File: src/rtl/column_mac_engine.sv
// Row-sequential dot-product engine fed by a combinational weight ROM.
// One signed MAC per cycle; saturated Q-format results over valid/ready.
module column_mac_engine #(
  parameter int N    = 8,
  parameter int S    = 8,
  parameter int n    = 32,
  parameter int FRAC = 16,
  parameter int AW   = 3
) (
  input  logic           clk,
  input  logic           rst,
  input  logic           start,
  input  logic [N*n-1:0] x_in,
  output logic [AW-1:0]  addr,
  input  logic [N*n-1:0] W,
  output logic [n-1:0]   y_out,
  output logic [AW-1:0]  y_row,
  output logic           out_valid,
  input  logic           out_ready,
  output logic           busy,
  output logic           done
);

  localparam int IW   = (N > 1) ? $clog2(N) : 1;
  localparam int AccW = 2*n + IW;
  localparam logic [IW-1:0] LaneLast = IW'(N-1);
  localparam logic [AW-1:0] RowLast  = AW'(S-1);

  typedef enum logic [1:0] {IDLE, MAC, OUT} state_t;

  state_t state, state_nx;

  logic [IW-1:0]          lane;
  logic [N*n-1:0]         xr;
  logic signed [AccW-1:0] acc, acc_nx, acc_sh;
  logic signed [n-1:0]    w_l, x_l;
  logic signed [2*n-1:0]  w_e, x_e, prod;
  logic [AccW-n:0]        hi;
  logic                   fits;
  logic [n-1:0]           sat;
  logic                   last_lane, last_row;

  assign w_l = W[int'(lane)*n +: n];
  assign x_l = xr[int'(lane)*n +: n];
  assign w_e = {{n{w_l[n-1]}}, w_l};
  assign x_e = {{n{x_l[n-1]}}, x_l};
  assign prod = w_e * x_e;
  assign acc_nx = acc + {{IW{prod[2*n-1]}}, prod};
  assign acc_sh = acc_nx >>> FRAC;

  // result fits in n bits iff all bits above the sign bit match it
  assign hi   = acc_sh[AccW-1:n-1];
  assign fits = (&hi) | ~(|hi);
  assign sat  = fits ? acc_sh[n-1:0] :
                acc_sh[AccW-1] ? {1'b1, {(n-1){1'b0}}} :
                                 {1'b0, {(n-1){1'b1}}};

  assign last_lane = (lane == LaneLast);
  assign last_row  = (addr == RowLast);

  always_ff @(posedge clk or posedge rst) begin
    if (rst) state <= IDLE;
    else     state <= state_nx;
  end

  always_comb begin
    state_nx = state;
    unique case (state)
      IDLE: if (start) state_nx = MAC;
      MAC:  if (last_lane) state_nx = OUT;
      OUT:  if (out_ready) state_nx = last_row ? IDLE : MAC;
      default: state_nx = IDLE;
    endcase
  end

  always_ff @(posedge clk or posedge rst) begin
    if (rst) begin
      addr      <= '0;
      y_out     <= '0;
      y_row     <= '0;
      out_valid <= 1'b0;
      busy      <= 1'b0;
      done      <= 1'b0;
      acc       <= '0;
      lane      <= '0;
      xr        <= '0;
    end else begin
      done <= 1'b0;
      unique case (state)
        IDLE: if (start) begin
          xr   <= x_in;
          addr <= '0;
          lane <= '0;
          acc  <= '0;
          busy <= 1'b1;
        end
        MAC: begin
          acc  <= acc_nx;
          lane <= lane + IW'(1);
          if (last_lane) begin
            y_out     <= sat;
            y_row     <= addr;
            out_valid <= 1'b1;
          end
        end
        OUT: if (out_ready) begin
          out_valid <= 1'b0;
          lane      <= '0;
          acc       <= '0;
          if (last_row) begin
            busy <= 1'b0;
            done <= 1'b1;
          end else begin
            addr <= addr + AW'(1);
          end
        end
        default: ;
      endcase
    end
  end

endmodule

File: config.mk
export PLATFORM = asap7
export DESIGN_NAME = column_mac_engine
export DESIGN_NICKNAME = d
export VERILOG_FILES = /design/src/rtl/column_mac_engine.sv
export SDC_FILE = /design/constraint.sdc
export NUM_CORES = 2
export LEC_CHECK = 0
export BUFFER_PORTS_ARGS = -buffer_cell BUFx2_ASAP7_75t_R
export CAP_MARGIN = 25
export CORE_UTILIZATION = 45
export CORNER = WC
export CTS_CLUSTER_SIZE = 20
export DETAILED_ROUTE_END_ITERATION = 6
export SLEW_MARGIN = 30
export SYNTH_ARGS = -nofsm -noshare
export SYNTH_HDL_FRONTEND = slang
export SYNTH_SLANG_ARGS = --single-unit
export TNS_END_PERCENT = 50
File: constraint.sdc
# times in ps, capacitances in fF
create_clock -name clk -period 6890 [get_ports clk]
set_input_delay 344.5 -clock clk [delete_from_list [all_inputs] [get_ports clk]]
set_output_delay 344.5 -clock clk [all_outputs]
set_load 1 [all_outputs]
After elaboration in Yosys (flattened, before gate mapping)
Index checks and enable logic that the tools add are counted.

$add $sub $neg: 3. $mul: 1. Eq/ne operators: 9. Bitwise operators: 2. Muxes and demuxes: 26. Reductions and logical operators: 13. Shifts and indexed selects: 2.

Operator list (count): 256-bit by 9-bit indexed part select with 32-bit output (2); 67-bit one-hot mux with 3 select lines (1); 67-bit 2-to-1 mux (2); 67-bit adder (1); 32-bit by 32-bit multiplier with 64-bit output (1); 32-bit 2-to-1 mux (2); 20-bit AND reduction (1); 20-bit OR reduction (1); 3-bit 2-to-1 mux (4); 2-bit inequality test (second input constant) (5); 1-bit 2-to-1 mux (9); 3-bit one-hot mux with 3 select lines (1); 3-bit AND reduction (3); 4-bit AND reduction (2); 3-bit by 1-bit adder with 3-bit output (second input constant) (2); 3-bit == test (second input constant) (2); 2-bit 2-to-1 mux (3); 2-bit one-hot mux with 3 select lines (1); 3-bit one-hot mux with 2 select lines (1); 1-bit one-hot mux with 2 select lines (2); 2-bit AND reduction (2); 2-bit nonzero test (2); 3-bit nonzero test (1); 2-bit by 1-bit == test with 1-bit output (second input constant) (1); other kinds (4) (4).

Register bits after elaboration: 369. Input port bits: 516.

Logic depth before layout (Yosys ltp)
Depth in word-level cells: 7. Mapped depth: 61.

Worst setup path after synthesis
OpenSTA, ideal clock, no wires.

Path kind: register to register. Start point: register lane[1]. End point: register y_out[0]. Data arrival time: 3042.1 ps. Clock period less this slack: 3054.2 ps. Data required time: 6877.9 ps. Cell stages (with the launch flop): 54. Setup time: 12.1 ps. Setup slack: 3835.8 ps. Path through: DFFASRHQNx1 -> BUFx3 -> BUFx3 -> BUFx2 -> BUFx2 -> BUFx2 -> BUFx2 -> BUFx2 -> OA211x2 -> OAI21x1 -> OA21x2 -> BUFx2 -> BUFx2 -> BUFx2 -> BUFx2 -> BUFx2 -> AND2x2 -> FAx1 -> (+18 left out) -> MAJx2 -> OA21x2 -> OA211x2 -> OR2x2 -> OR4x1 -> AO21x1 -> OA211x2 -> OA211x2 -> OA211x2 -> AO21x1 -> XNOR2x1 -> OR4x1 -> OR5x1 -> OR5x1 -> BUFx6f -> BUFx6f -> OA31x2 -> OA22x2.

Longest elaborated chain between the ends: 7. Elaborated cells between the ends (all ways): 12. Those cells by class: add/sub (1); mul (1); eq/ne (1); shift (2); mux (2); bitwise (2); reduce/logical (3).

RTL lines: start, declared (line 33) `logic [IW-1:0] lane;`; start signal, assigned (line 99) `lane <= lane + IW'(1);`; 256-bit by 9-bit indexed part select with 32-bit output (on tied branches) (line 43, 44); 32-bit by 32-bit multiplier with 64-bit output (line 47) `assign prod = w_e * x_e;`; 67-bit adder (line 48) `assign acc_nx = acc + {{IW{prod[2*n-1]}}, prod};`; 20-bit OR reduction (line 53) `assign fits = (&hi) | ~(|hi);`; 1-bit inverter (line 53); 1-bit bitwise OR (line 53); 32-bit 2-to-1 mux (line 54) `assign sat = fits ? acc_sh[n-1:0] :`; end signal, assigned (line 101) `y_out <= sat;`; end, declared (line 16) `output logic [n-1:0] y_out,`.

Several ways; a longest one is shown, not always the timed one. A chain may end at the register's enable or synchronous reset.

Worst setup path after layout
Start point: register lane[1]. End point: register y_out[11].

The elaborated chain is that of the path after synthesis.

==> results.yml <==
drt:
  vias_per_cell: 7.407
  ant_nets: 0
  wirelength_mm: 24.83
  drt_iter0_markers: 1786
  drc: 0
  wl_per_cell_um: 2.586
  num_vias: 71110
  drt-pass1-iter-count: 4
setup_path:
  cp.depth: 49
  path_delay_family: "buffers and inverters"
  critPathLaunchType: "flip-flop"
  r2r_cells: 49
  critPathArrivalTime_ps: 3521
  critPathRequiredTime_ps: 6975
  cpPeakStageDelay_ps: 166
  cp_max_fo: 64
  endpoint_kind: "flip-flop"
  crit_type: "flip-flop to flip-flop"
  slowest_stage: "FAx1"
  regToRegSetupSlack_ps: 3454
  critPathBufInv: 17
  crit_path_frequent_cell: "FAx1"
sta:
  grt_setup_unrepaired: "false"
  fmax_mhz: 291.1
  hold_viol: 0
  layout_setup_ws_ps: 3454
  period_share_pct: 49.87
  finalSetupViolCount: 0
  worst_pin_slew_ps: 239.0
  fin_crit_ps: 3436
  setup-tns-final_ps: 0
  drv_slew: 0
  relSlewSlack_pct: 25.31
  fin_skew_ps: 18.07
logic_synthesis:
  ys_ff_latch: 369
  yosysUniqueCellTypes: 45
  yosys.area.top_type: "FAx1"
  synthArstFlopShare_pct: 100.0
  synthDominantCellAreaShare_pct: 21.73
  yosysSeqAreaShare_pct: 14.51
  syn_inst: 8501
  avgSynthCellArea_sq_um: 0.1134
  syn-cell-area_sq_um: 963.8
  synth_area_leaders: "FAx1 22%, DFFASRHQNx1 15%, INVx1 9.3%"
  ys.flop_type: "DFFASRHQNx1"
  yosys_warnings: 1
cts:
  h-tree-depth: 1
  cts_tree: "built"
  cts_sinks: 369
  worstSkewPairLatency_ps: 126
  clk_pin_slew_ps: 21
  clock_tree.root_cell: "BUFx16f"
  cts_buffers: 25
  postCtsHoldBufs: 0
  cts_resized: 0
  clockBufferDepth: 3
  post-cts-setup-buffers: 0
die:
  core-area_sq_um: 2134
  start_util_pct: 45.16
  row_count: 171
  die_h_um: 48.28
  die_w_um: 48.28
  io_pins: 557
  die-area_sq_um: 2331
finish:
  fill_cells: 11610
  drive_gt1_share_pct: 37.48
  antenna_cells: 0
  nNetsFinal: 10700
  layout_common_cells: "2049 x INVx1, 1026 x FAx1, 888 x AND2x2"
  final_common_cell: "INVx1"
  multi_input_area_sq_um: 696.8
  syn2layout_area_growth_pct: 7.417
  stdcell_count: 9601
  seq_area_sq_um: 139.9
grt:
  grt_pass1_wl_mm: 37.88
  grt_usage_pct: 12.72
  grt_max_degree: 95
  grt-ovfl-total: 0
  grt_pass1_vias: 66330
placed_design:
  io_buffers: 556
  dp_slack_ps: 3501
  dp.cells: 9509
  gp_congestion: 0.6033
  dp_hpwl_mm: 20.70
hold_path:
  whs_path_depth: 1
  hp-class: "flip-flop to flip-flop"
outcome:
  status: "finished clean"
flow_run:
  drv_cap: 0
[per-layer routing]
layer / vias up / share of wire [%] / track usage, % / wire length, um
M7: - / 0 / 0 / 0
M6: 0 / 0.0040 / 0 / 1
M5: 4 / 1.8 / 1.292 / 459
M4: 425 / 13 / 4.709 / 3275
M3: 4738 / 50 / 26.51 / 12530
M2: 41320 / 35 / 29.52 / 8568
M1: 24630 / - / - / -
[worst register-to-register path, delay by kind of cell, from the launching register on]
| kind | cells | stage delay (ps) |
|---|---|---|
| buffers and inverters | 17 | 1129 |
| AND/OR/NAND/NOR | 12 | 831 |
| adder cells (fa/ha/maj) | 8 | 688 |
| AO/OA/AOI/OAI | 10 | 492 |
| XOR/XNOR | 2 | 156 |
| flip-flops | 1 | 102 |
[cells in the mapped netlist, types with 151 or more instances]
cell type and instances:
OA211x2 248, INVx1 2056, OR2x2 253, NOR2x1 151, OA21x2 440, FAx1 1026, NAND2x1 799, BUFx2 490
AO21x1 242, DFFASRHQNx1 369, OR3x1 157, XNOR2x2 337, AND2x2 888
[registers in the layout (all words and copies together) (netlist names)]
signal	cells
state	2
addr	3
y_row	3
busy	1
out_valid	1
y_out	32
acc	67
xr	256
done	1
lane	3
[kinds of logic after synthesis]
group / after synthesis / share of synthesized area (%)
other cells: 1 / 0.004538
buf+inv: 2562 / 13.19
simple gates: 2529 / 23.36
flops: 369 / 14.51
fa+ha+maj: 1176 / 23.77
compound gates: 1387 / 17.22
xor+xnor: 477 / 7.944
[per-stage QoR]
step	hold slack [ps]	utilization, %	area [sq um]
after floorplan	79.45	-	979.9
after global placement	83.01	47.12	1006
after detailed placement	83.38	47.38	1011
after CTS	83.32	47.98	1024
after global routing	86.28	48.51	1035
final	82.78	48.51	1035
[final timing paths]
check,from,endpoint
max in group asynchronous,rst,xr[213]
min in group asynchronous,rst,y_out[11]
worst min-delay path,y_out[31],y_out[31]
worst max register to register,lane[1],y_out[11]
worst max-delay path,lane[1],y_out[11]
worst min register to register,y_out[31],y_out[31]
[layout make-up]
type                            instances  area share, %
Multi-Input combinational cell       5569          67.30
Sequential cell                       369          13.51
Inverter                             2056          8.709
Timing Repair Buffer                  771          6.480
Tie cell                              369          1.559
Tap cell                              428          1.206
Clock buffer                           34          1.151
Clock inverter                          5        0.08309
Power is left out: the tool's default activity adds up to more than one toggle a clock period on the data nets, which glitch-free logic cannot reach.
